### src/rtl/multiplexed_hex_driver_n.sv
`default_nettype none
// +--------------------------------------------------------------------------+
// | multiplexed_hex_driver_n                                                 |
// | Time-multiplexed N-digit 7-segment hex driver with PWM brightness,      |
// | double-buffered inputs and leading-zero suppression.                     |
// | Rev 1.0                                                                  |
// +--------------------------------------------------------------------------+
module multiplexed_hex_driver_n #(
  parameter int unsigned DIGITS    = 4,
  parameter int unsigned SCAN_DIV  = 65536,
  parameter int unsigned DUTY_BITS = 4
) (
  input  logic                  Clk,
  input  logic                  Reset,
  input  logic [4*DIGITS-1:0]   Values,
  input  logic [DIGITS-1:0]     DP,
  input  logic [DIGITS-1:0]     Blank,
  input  logic                  Lz_en,
  input  logic                  Load,
  input  logic [DUTY_BITS-1:0]  Brightness,
  output logic [DIGITS-1:0]     SEG_SEL,
  output logic [7:0]            HEX_OUT,
  output logic                  Frame_done
);

  localparam int unsigned SC_W    = (SCAN_DIV > 1) ? $clog2(SCAN_DIV) : 1;
  localparam int unsigned D_W     = (DIGITS > 1) ? $clog2(DIGITS) : 1;
  localparam int unsigned SUB_LEN = SCAN_DIV >> DUTY_BITS;
  localparam int unsigned CMP_W   = SC_W + DUTY_BITS;
  localparam logic [SC_W-1:0] SC_LAST = SC_W'(SCAN_DIV - 1);
  localparam logic [D_W-1:0]  D_LAST  = D_W'(DIGITS - 1);

  logic [SC_W-1:0]       sc_q, sc_d;
  logic [D_W-1:0]        d_q, d_d;
  logic                  boundary;

  logic [4*DIGITS-1:0]   sh_val_q, act_val_q;
  logic [DIGITS-1:0]     sh_dp_q, act_dp_q;
  logic [DIGITS-1:0]     sh_blank_q, act_blank_q;
  logic                  sh_lz_q, act_lz_q;

  logic [DIGITS-1:0]     seg_q, seg_d;
  logic [7:0]            hex_q, hex_d;
  logic                  fd_q;

  logic [DIGITS-1:0]     supp;
  logic                  lz_run;
  logic [3:0]            cur_nib;
  logic                  cur_dp;
  logic                  cur_dark;
  logic [SC_W-1:0]       sub_idx;
  logic                  lit;

  function automatic logic [6:0] hex7(input logic [3:0] n);
    case (n)
      4'h0: hex7 = 7'b1000000;
      4'h1: hex7 = 7'b1111001;
      4'h2: hex7 = 7'b0100100;
      4'h3: hex7 = 7'b0110000;
      4'h4: hex7 = 7'b0011001;
      4'h5: hex7 = 7'b0010010;
      4'h6: hex7 = 7'b0000010;
      4'h7: hex7 = 7'b1111000;
      4'h8: hex7 = 7'b0000000;
      4'h9: hex7 = 7'b0010000;
      4'hA: hex7 = 7'b0001000;
      4'hB: hex7 = 7'b0000011;
      4'hC: hex7 = 7'b1000110;
      4'hD: hex7 = 7'b0100001;
      4'hE: hex7 = 7'b0000110;
      default: hex7 = 7'b0001110;
    endcase
  endfunction

  always_comb begin
    boundary = (sc_q == SC_LAST) && (d_q == D_LAST);
    sc_d     = (sc_q == SC_LAST) ? '0 : sc_q + SC_W'(1);
    d_d      = d_q;
    if (sc_q == SC_LAST) begin
      d_d = (d_q == D_LAST) ? '0 : d_q + D_W'(1);
    end
  end

  // Suppression runs from the top digit down and stops at the first nonzero nibble.
  always_comb begin
    supp   = '0;
    lz_run = act_lz_q;
    for (int i = int'(DIGITS) - 1; i >= 1; i--) begin
      lz_run  = lz_run & (act_val_q[4*i +: 4] == 4'd0);
      supp[i] = lz_run;
    end
  end

  always_comb begin
    cur_nib  = 4'd0;
    cur_dp   = 1'b0;
    cur_dark = 1'b1;
    for (int i = 0; i < int'(DIGITS); i++) begin
      if (d_q == D_W'(i)) begin
        cur_nib  = act_val_q[4*i +: 4];
        cur_dp   = act_dp_q[i];
        cur_dark = act_blank_q[i] | supp[i];
      end
    end
    sub_idx = sc_q / SC_W'(SUB_LEN);
    lit     = CMP_W'(sub_idx) < CMP_W'(Brightness);

    seg_d = '0;
    hex_d = 8'hFF;
    if (lit && !cur_dark) begin
      for (int i = 0; i < int'(DIGITS); i++) begin
        seg_d[i] = (d_q == D_W'(i));
      end
      hex_d = {~cur_dp, hex7(cur_nib)};
    end
  end

  always_ff @(posedge Clk) begin
    if (Reset) begin
      sc_q        <= '0;
      d_q         <= '0;
      sh_val_q    <= '0;
      sh_dp_q     <= '0;
      sh_blank_q  <= '0;
      sh_lz_q     <= 1'b0;
      act_val_q   <= '0;
      act_dp_q    <= '0;
      act_blank_q <= '0;
      act_lz_q    <= 1'b0;
      seg_q       <= '0;
      hex_q       <= 8'hFF;
      fd_q        <= 1'b0;
    end else begin
      sc_q <= sc_d;
      d_q  <= d_d;
      if (Load) begin
        sh_val_q   <= Values;
        sh_dp_q    <= DP;
        sh_blank_q <= Blank;
        sh_lz_q    <= Lz_en;
      end
      // A Load on the boundary cycle bypasses the shadow straight into the active copy.
      if (boundary) begin
        act_val_q   <= Load ? Values : sh_val_q;
        act_dp_q    <= Load ? DP     : sh_dp_q;
        act_blank_q <= Load ? Blank  : sh_blank_q;
        act_lz_q    <= Load ? Lz_en  : sh_lz_q;
      end
      seg_q <= seg_d;
      hex_q <= hex_d;
      fd_q  <= boundary;
    end
  end

  assign SEG_SEL    = seg_q;
  assign HEX_OUT    = hex_q;
  assign Frame_done = fd_q;

endmodule
`default_nettype wire

### config.mk
export PLATFORM = ihp-sg13g2
export DESIGN_NAME = multiplexed_hex_driver_n
export DESIGN_NICKNAME = d
export VERILOG_FILES = /design/src/rtl/multiplexed_hex_driver_n.sv
export SDC_FILE = /design/constraint.sdc
export NUM_CORES = 1
export LEC_CHECK = 0
export ABC_CLOCK_PERIOD_IN_PS = 1400
export BUFFER_PORTS_ARGS = -buffer_cell sg13g2_buf_4
export CAP_MARGIN = 10
export CELL_PAD_IN_SITES_DETAIL_PLACEMENT = 1
export CELL_PAD_IN_SITES_GLOBAL_PLACEMENT = 1
export CORE_UTILIZATION = 48
export CTS_CLUSTER_DIAMETER = 40
export CTS_CLUSTER_SIZE = 7
export DETAILED_ROUTE_END_ITERATION = 7
export GPL_ROUTABILITY_DRIVEN = 0
export GPL_TIMING_DRIVEN = 0
export PLACE_DENSITY_LB_ADDON = 0.1
export REMOVE_ABC_BUFFERS = 1
export SETUP_SLACK_MARGIN = 0.02
export SLEW_MARGIN = 20
export SYNTH_ARGS = -nofsm -noshare
export SYNTH_HDL_FRONTEND = slang
export SYNTH_SLANG_ARGS = --single-unit
export TNS_END_PERCENT = 50
### constraint.sdc
create_clock -name Clk -period 1.4 [get_ports Clk]
set_input_delay 0.28 -clock Clk [delete_from_list [all_inputs] [get_ports Clk]]
set_output_delay 0.28 -clock Clk [all_outputs]
set_load 0.01 [all_outputs]
# --- Word-level counts from Yosys, hierarchy flattened ---
# Memory sizes are Yosys's and may differ from the RTL's. A register that Yosys moved wholly into a read port is not among the register bits.
# Index checks and enable logic that the tools add are counted.
totals:
  in_bits: 32
  mem_count: 1
  out_inout_bits: 13
  word_cells: 55
  mem_bits_ro: 112
  ff_bits: 81
memory_table:
  columns: ["name", "depth", "width", "read_ports", "rd_ports_with_merged_regs", "write_ports", "line_no", "rtl"]
  rows:
  - ["(name not given)", 16, 7, 1, 1, 0, "55", "case (n)"]
op_classes:
  order_cmp: 1
  bitwise_logic: 8
  n_eq_ne: 4
  reduce_logical: 9
  add_sub_neg: 2
  mux: 17
op_table:
  columns: ["op", "count"]
  rows:
  - ["$mux W4", 6]
  - ["$add A16 B1 Y16 const B", 1]
  - ["$eq A16 B16 Y1 const B", 1]
  - ["$mux W16", 1]
  - ["$logic_not A4 Y1", 3]
  - ["$mux W1", 9]
  - ["$eq A2 B2 Y1 const B", 2]
  - ["$lt A4 B4 Y1", 1]
  - ["$reduce_or A2 Y1", 2]
  - ["$and A1 B1 Y1", 3]
  - ["$or A1 B1 Y1", 3]
  - ["$add A2 B1 Y2 const B", 1]
  - ["$eq A2 B1 Y1 const B", 1]
  - ["$logic_and A1 B1 Y1", 2]
  - ["$logic_not A2 Y1", 1]
  - ["$mux W2", 1]
  - ["$not A1 Y1", 2]
  - ["$logic_not A1 Y1", 1]

# --- Logic depth before layout (Yosys ltp) ---
# Gate-level depths: netlist of run 1.
logic_depth:
  word_depth: 12
  ltp_mapped: 8
  depth_no_buf: 5

# --- Worst setup path after synthesis of run 1 ---
# Ideal clock, no wire load.
synth_timing:
  path_kind: "register to register"
  start: "register d_q[0]"
  end: "register hex_q[3] (netlist: HEX_OUT[3])"
  setup_ns: 0.131
  synth_period_minus_slack_ns: 1.151
  path_stages_with_launch: 8
  arrival_ns: 1.020
  required_time_ns: 1.269
  setup_slack_ns: 0.249
  path_buffers: 3
  cell_sequence: "dfrbpq_1 -> buf_8 -> buf_4 -> mux4_1 -> buf_2 -> and2_1 -> a221oi_1 -> nand3_1"
synth_between:
  elab_chain_cells: 9
  word_cells_on_any_way: 16
  cone_classes: "eq/ne (3); mux (8); bitwise (1); reduce/logical (4)"
synth_lines:
  columns: ["item", "line_no", "rtl"]
  rows:
  - ["start, declared", "34", "logic [D_W-1:0] d_q, d_d;"]
  - ["start signal, assigned", "121", "d_q <= '0;"]
  - ["start signal, assigned", "135", "d_q <= d_d;"]
  - ["$logic_not A2 Y1", "99", "if (d_q == D_W'(i)) begin"]
  - ["$mux W1 (4 in series)", "99", null]
  - ["$logic_not A1 Y1", "110", "if (lit && !cur_dark) begin"]
  - ["$logic_and A1 B1 Y1", "110", null]
  - ["$not A1 Y1 (no source line)", null, null]
  - ["$reduce_or A2 Y1 (no source line)", null, null]
  - ["end, declared", "43", "logic [7:0] hex_q, hex_d;"]
# Parallel ways exist; a longest one is shown, timed or not.
# A chain may end at the register's enable or synchronous reset.

# --- Worst setup path in the final report of run 1 ---
layout_timing:
  start: "register sc_q[9]"
  end: "register act_val_q[4]"
layout_between:
  elab_chain_cells: 2
layout_lines:
  columns: ["item", "line_no", "rtl"]
  rows:
  - ["start, declared", "33", "logic [SC_W-1:0] sc_q, sc_d;"]
  - ["start signal, assigned", "120", "sc_q <= '0;"]
  - ["start signal, assigned", "134", "sc_q <= sc_d;"]
  - ["$eq A16 B16 Y1", "76", "boundary = (sc_q == SC_LAST) && (d_q == D_LAST);"]
  - ["$logic_and A1 B1 Y1", "76", null]
  - ["end signal, assigned", "144", "act_val_q <= Load ? Values : sh_val_q;"]
  - ["end, declared", "37", "logic [4*DIGITS-1:0] sh_val_q, act_val_q;"]
# Every way passes these cells.

==> flow_summary.ini, run 1 <==
[detailed_routing]
drt-vias-per-instance = 5.28
wl_per_cell_um = 23.9
postRouteAntennaNets = 0
routed_wl_um = 12900
vias = 2850
drt_first_iter_violations = 76
metal3_length_um = 5270
drc = 0
wl_metal4_um = 156
drt-metal2-wl_um = 7490
dr.pass1.iters = 4

[logic_synthesis]
synthSimpleGateAreaFrac_pct = 20.7
synth-xor-area-share_pct = 3.93
synth.distinct_cells = 30
syn_area_mm2 = 0.00701
synth-warning-count = 1
synth_comb_area_leader = simple AND/OR/NAND/NOR gates
synth-seq-cells = 81
synth_compound_area_share_pct = 5.59
postSynthCellCount = 365
synthMuxAreaShare_pct = 9.45
yosysSeqAreaShare_pct = 56.6
synth.avg_cell_area_um2 = 19.2

[floorplan]
die_w_um = 156
start_util_pct = 49.6
taps = 0
row_count = 31
die_h_um = 156
ios = 45
core_area_mm2 = 0.0141
die-area_mm2 = 0.0243

[placement]
dp_hpwl_um = 9560
io_buffers = 44
place_area_mm2 = 0.00825

[global_route]
grt_pass1_wl_um = 19900
antenna_found_initial = 0
grt_start_max_net_pins = 17
grt_overflow = 0
first_global_vias = 3024
grt_use_total_pct = 7.38

[finish]
finalInstanceArea_mm2 = 0.00889
drive_gt1_share_pct = 15.6
fillCellCount = 908
mostFrequentLayoutCell = tiehi
layout-area-overhead-vs-synth_pct = 26.8
layout_common_cells = tiehi (81), dfrbpq_1 (75), buf_4 (48)
fin_nets = 559
num_antenna_cells = 0

[power]
combPwrFrac_pct = 4.1
p_switching_uw = 767
p_clk_share_pct = 31.2
p_per_area_mw_per_mm2 = 555
intPower_mw = 4.17
ir_worst_vdd_uv = 7010
p_leak_nw = 322
sw_frac_of_total_pct = 15.5
seq_power_share_pct = 64.7

[worst_setup_path]
path_class = reg -> reg
max_stage_delay_ns = 0.23
cpLargestDelayFamily = simple AND/OR/NAND/NOR gates
crit_chain = nand3_1 -> nor4_2 -> nand4_1 -> buf_4 -> buf_4 -> buf_8 -> mux2_1
r2r_cells = 7
reg2reg_to = act_val_q[4]
cpMaxStageDelayCell = nor4_2
r2r_setup_slack_ns = 0.06
r2r_start = sc_q[9]
end_kind = register
cp_max_fo = 8
cp_data_required_time_ns = 1.62
crit_top_cell = buf_4
crit_buf_inv = 3
critPathLaunchType = register
critPathArrivalTime_ns = 1.56

[cts]
cts-root-buf = buf_4
cts_tree = built
clock_sinks = 81
clkLatencyLatePin_ns = 0.34
cts_made_buffers = 17
clkTransAtPathRegs_ns = 0.04
clockBufferDepth = 2
h-tree-depth = 4

[sta]
drv_slew = 0
drv_fanout = 1
finClkSkew_ns = 0.00552
fmax_ghz = 0.746
worst_slew_pin_slew_ns = 0.265
tns_ns = 0
relSlewSlack_pct = 89.4
timing.final.crit_share_pct = 95.7
min_period_ns = 1.34
hold_viol_final = 0
whs_ns = 0.130
finalSetupViolations = 0

[status]
outcome = complete, but fails checks
violations = max-fanout violations

[worst_hold_path]
worstHoldPathType = in -> reg
hold_start = Blank[2]
holdPathStages = 3
holdPathEnd = sh_blank_q[2]

[run]
cap_violations = 0
-- registers in the layout, summed over array words and instances (netlist names) --
signal,count
Frame_done,1
HEX_OUT,8
SEG_SEL,4
act_blank_q,4
act_dp_q,4
act_lz_q,1
act_val_q,16
d_q,2
sc_q,16
sh_blank_q,4
sh_dp_q,4
sh_lz_q,1
sh_val_q,16
-- final cells by class --
type                            count  area (um^2)  share of cell area [%]
Multi-Input combinational cell    257         2810                    31.6
Clock buffer                       17          392                    4.41
Tie cell                           81          588                    6.61
Timing Repair Buffer               86         1030                    11.5
Inverter                            3         16.3                   0.184
Sequential cell                    81         3980                    44.8
Clock inverter                     15         81.6                   0.919
-- cells by family (layout without fill, tap and decap cells) --
| logic type | count (synthesis) | in the layout |
|---|---|---|
| compound gates | 40 | 40 |
| xor+xnor | 19 | 19 |
| buf+inv | 26 | 121 |
| flops | 81 | 81 |
| mux | 31 | 31 |
| other cells | 1 | 81 |
| simple gates | 167 | 167 |
-- cells in the mapped netlist --
master / number / area share [%]
buf_1: 16 / 1.7
a21o_1: 2 / 0.36
a221oi_1: 3 / 0.62
buf_2: 2 / 0.26
buf_4: 2 / 0.41
a22oi_1: 3 / 0.46
xnor2_1: 10 / 2.1
nand3_1: 14 / 1.8
nand2_1: 40 / 4.1
and3_1: 1 / 0.18
mux2_1: 26 / 6.7
tiehi: 1 / 0.10
o21ai_1: 4 / 0.52
and2_1: 1 / 0.13
nor4_2: 2 / 0.62
inv_1: 3 / 0.23
nor2_1: 27 / 2.8
nor2b_1: 33 / 4.3
a21oi_1: 28 / 3.6
or2_1: 4 / 0.52
dfrbpq_1: 81 / 57
nor3_1: 2 / 0.26
and3_2: 1 / 0.18
buf_8: 3 / 1.0
and4_1: 2 / 0.41
nand4_1: 5 / 0.78
xor2_1: 9 / 1.9
mux4_1: 5 / 2.7
nand2b_1: 31 / 4.0
nor4_1: 4 / 0.62
-- power by group through the flow --
stage	clock, mW	combinational (mW)	sequential (mW)
floorplan	0	0.0754	3.22
global placement	0	0.177	3.22
detailed placement	0	0.197	3.22
finish	1.54	0.201	3.19
CTS	1.56	0.199	3.19
global route	1.67	0.227	3.19
-- through the flow --
stage | utilization, % | total power [mW] | instances | worst slack [ns]
floorplan | - | 3.30 | 422 | -0.699
global placement | 56.6 | 3.40 | 466 | -1.43
detailed placement | 58.4 | 3.42 | 501 | -0.338
CTS | 62.1 | 4.95 | 533 | 0.0168
global route | 62.9 | 5.09 | 540 | -0.0491
finish | 62.9 | 4.93 | 540 | 0.0596
-- worst register-to-register path: cells and delay by family, from the launching register on --
kind          cells  stage delay [ns]
buf+inv           3             0.32
flops             1             0.22
mux               1             0.13
simple gates      3             0.55
-- worst max-delay path by stage --
stage	startpoint	to	slack (ns)	cells after the start
after CTS	sc_q[1]	act_val_q[4]	0.02	7
after floorplan	sc_q[0]	act_blank_q[0]	-0.70	4
after global routing	sc_q[9]	act_val_q[4]	-0.05	7
after global placement	sc_q[12]	act_val_q[3]	-1.43	4
after detailed placement	sc_q[13]	act_val_q[4]	-0.34	7
final	sc_q[9]	act_val_q[4]	0.06	7
-- routing by layer --
layer	vias up	track usage, %	part of all wire [%]
Metal5	-	0	0
Metal2	1276	19.5	58
Metal1	1550	-	-
Metal3	24	11.0	41
Metal4	0	0	1.2
-- repair_timing --
action,CTS,global route
setup endpoints to repair,27,31
setup buffers,1,7
pin swaps,2,5
hold buffers,0,0
gates resized for setup,12,17
cloned,0,0
(Power assumes the default switching activity.)
==> inputs of run 2 (changes only) <==
--- a/config.mk
+++ b/config.mk
@@ -8,15 +8,13 @@
 export ABC_CLOCK_PERIOD_IN_PS = 1400
 export BUFFER_PORTS_ARGS = -buffer_cell sg13g2_buf_4
 export CAP_MARGIN = 10
-export CELL_PAD_IN_SITES_DETAIL_PLACEMENT = 1
-export CELL_PAD_IN_SITES_GLOBAL_PLACEMENT = 1
-export CORE_UTILIZATION = 48
+export CORE_UTILIZATION = 50
 export CTS_CLUSTER_DIAMETER = 40
 export CTS_CLUSTER_SIZE = 7
 export DETAILED_ROUTE_END_ITERATION = 7
 export GPL_ROUTABILITY_DRIVEN = 0
 export GPL_TIMING_DRIVEN = 0
-export PLACE_DENSITY_LB_ADDON = 0.1
+export PLACE_DENSITY = 0.72
 export REMOVE_ABC_BUFFERS = 1
 export SETUP_SLACK_MARGIN = 0.02
 export SLEW_MARGIN = 20
==> run 2 against run 1 <==
Compared with the run above: the flow still finishes with violations (max-fanout violations); clock skew up 0.00097 ns; hold slack better by 0.0051 ns; register-to-register slack better by 0.02 ns; final cell count rose by 3.1%; power down 0.44%.
==> flow_summary.ini, run 2 (synthesized netlist as in run 1, its figures left out) <==
[status]
outcome = complete, but fails checks
violations = max-fanout violations

[floorplan]
taps = 0
row_count = 30
die_h_um = 153
ios = 45
start_util_pct = 52.3
die_w_um = 153
die-area_mm2 = 0.0235
core_area_mm2 = 0.0134

[global_route]
antenna_found_initial = 0
first_global_vias = 3014
grt_overflow = 0
grt_start_max_net_pins = 17
grt_use_total_pct = 7.11
grt_pass1_wl_um = 18800

[placement]
pre_cts_ws_ns = -0.471
dp_hpwl_um = 8740
place_area_mm2 = 0.00824
io_buffers = 44
dpl.cell_count = 500

[worst_setup_path]
cpMaxStageDelayCell = dfrbpq_2
r2r_cells = 8
r2r_setup_slack_ns = 0.08
cp_data_required_time_ns = 1.62
crit_buf_inv = 4
cpLargestDelayFamily = simple AND/OR/NAND/NOR gates
critPathArrivalTime_ns = 1.55
reg2reg_to = act_val_q[4]
crit_path_end = act_val_q[4]
r2r_start = sc_q[3]
path_class = reg -> reg
max_stage_delay_ns = 0.20
crit_chain = and4_1 -> and3_2 -> nand4_1 -> buf_1 -> buf_8 -> buf_16 -> buf_16 -> mux2_1
cp_max_fo = 8
crit_start = sc_q[3]
crit_top_cell = buf_16
critPathLaunchType = register
end_kind = register
path_depth = 8

[run]
cap_violations = 0

[finish]
mostFrequentLayoutCell = tiehi
drive_gt1_share_pct = 15.6
layout_common_cells = tiehi (81), dfrbpq_1 (71), buf_4 (48), buf_1 (48), nand2_1 (39)
layout-area-overhead-vs-synth_pct = 29.7
reg.largest.list = act_val_q x16, sc_q x16, sh_val_q x16
final_util_pct = 67.9
finalInstanceArea_mm2 = 0.00909
fillCellCount = 639
final_cells = 557
fin_nets = 576
num_antenna_cells = 0
multiInputGateArea_mm2 = 0.00280
ff_latch_area_mm2 = 0.00399

[sta]
worst_slack_ns = 0.0780
relSlewSlack_pct = 89.8
finalSetupViolations = 0
min_period_ns = 1.32
fmax_ghz = 0.756
drv_slew = 0
timing.final.crit_share_pct = 94.4
drv_fanout = 1
hold_viol_final = 0
worst_slew_pin_slew_ns = 0.256
rsz0062_at_grt = true
finClkSkew_ns = 0.00649

[detailed_routing]
drt_first_iter_violations = 120
wl_per_cell_um = 21.4
vias = 2907
postRouteAntennaNets = 0
drc = 0
dr.pass1.iters = 4
routed_wl_um = 11900
drt-vias-per-instance = 5.22

[power]
p_switching_uw = 743
sw_frac_of_total_pct = 15.1
combPwrFrac_pct = 4.1
finalPower_mw = 4.91
p_per_area_mw_per_mm2 = 540
p_leak_nw = 325
p_clk_share_pct = 31.0
intPower_mw = 4.17
ir_worst_vdd_uv = 4870
seq_power_share_pct = 64.9

[worst_hold_path]
worstHoldPathType = in -> reg

[cts]
cts-root-buf = buf_4
h-tree-depth = 4
clkTransAtPathRegs_ns = 0.04
cts_tree = built
clock_sinks = 81
clkLatencyLatePin_ns = 0.34
cts_made_buffers = 17
clockBufferDepth = 2
[run 2: changes by cell type in the layout (fill, tap and decap cells not counted)]
cell | before | now
buf_1 | 30 | 48
dfrbpq_1 | 75 | 71
dfrbpq_2 | 6 | 10
buf_16 | 0 | 3
buf_2 | 6 | 4
buf_8 | 19 | 17
nand2_1 | 40 | 39
nand2_2 | 0 | 1
nor4_1 | 2 | 3
nor4_2 | 4 | 3
[run 2: area by class of cell]
type / instances / share of cell area [%]
clock inverter: 15 / 0.898
inverter: 3 / 0.180
timing repair buffer: 103 / 13.5
clock buffer: 17 / 4.31
sequential: 81 / 43.9
tie: 81 / 6.47
multi-input combinational: 257 / 30.8
[run 2: worst min path at each step]
stage                    endpoint     startpoint  slack [ns]  cells past startpoint
detailed placement   sh_val_q[11]   sh_val_q[11]        0.31                      2
floorplan           sh_blank_q[0]  sh_blank_q[0]        0.28                      2
global placement    sh_blank_q[1]  sh_blank_q[1]        0.30                      2
global route          sh_val_q[3]      Values[3]        0.12                      3
CTS                    sh_dp_q[1]          DP[1]        0.12                      3
finish                 sh_dp_q[1]          DP[1]        0.13                      3
[run 2: tightest hold or removal path, delay by kind of cell]
kind,cells,cell delay (ns)
compound gates,1,0.06
simple gates,1,0.03
buf+inv,1,0.06
[run 2: what timing repair did]
action | CTS | global route
pin swaps | 6 | 5
resized for setup | 16 | 21
setup buffers | 16 | 12
hold buffers | 0 | 0
setup endpoints to repair | 33 | 32
[run 2: per-layer routing]
metal	track usage [%]	up-vias	wire length, um
Metal3	10.6	49	5080
Metal4	0	0	281
Metal5	0	-	0
Metal2	18.8	1265	6540
Metal1	-	1593	-
[run 2: power groups by stage]
| stage | clock [mW] | combinational (mW) | sequential, mW |
|---|---|---|---|
| 2_1_floorplan | 0 | 0.0754 | 3.22 |
| 3_3_place_gp | 0 | 0.175 | 3.22 |
| 3_5_place_dp | 0 | 0.192 | 3.22 |
| 5_1_grt | 1.67 | 0.224 | 3.19 |
| 4_1_cts | 1.56 | 0.198 | 3.19 |
| 6_report | 1.52 | 0.200 | 3.19 |
[run 2: through the flow]
step	setup TNS, ns	hold slack (ns)
after floorplan	-18.05	0.280
after global placement	-37.64	0.303
after detailed placement	-9.73	0.307
after CTS	0	0.123
after global routing	0	0.116
final	0	0.135
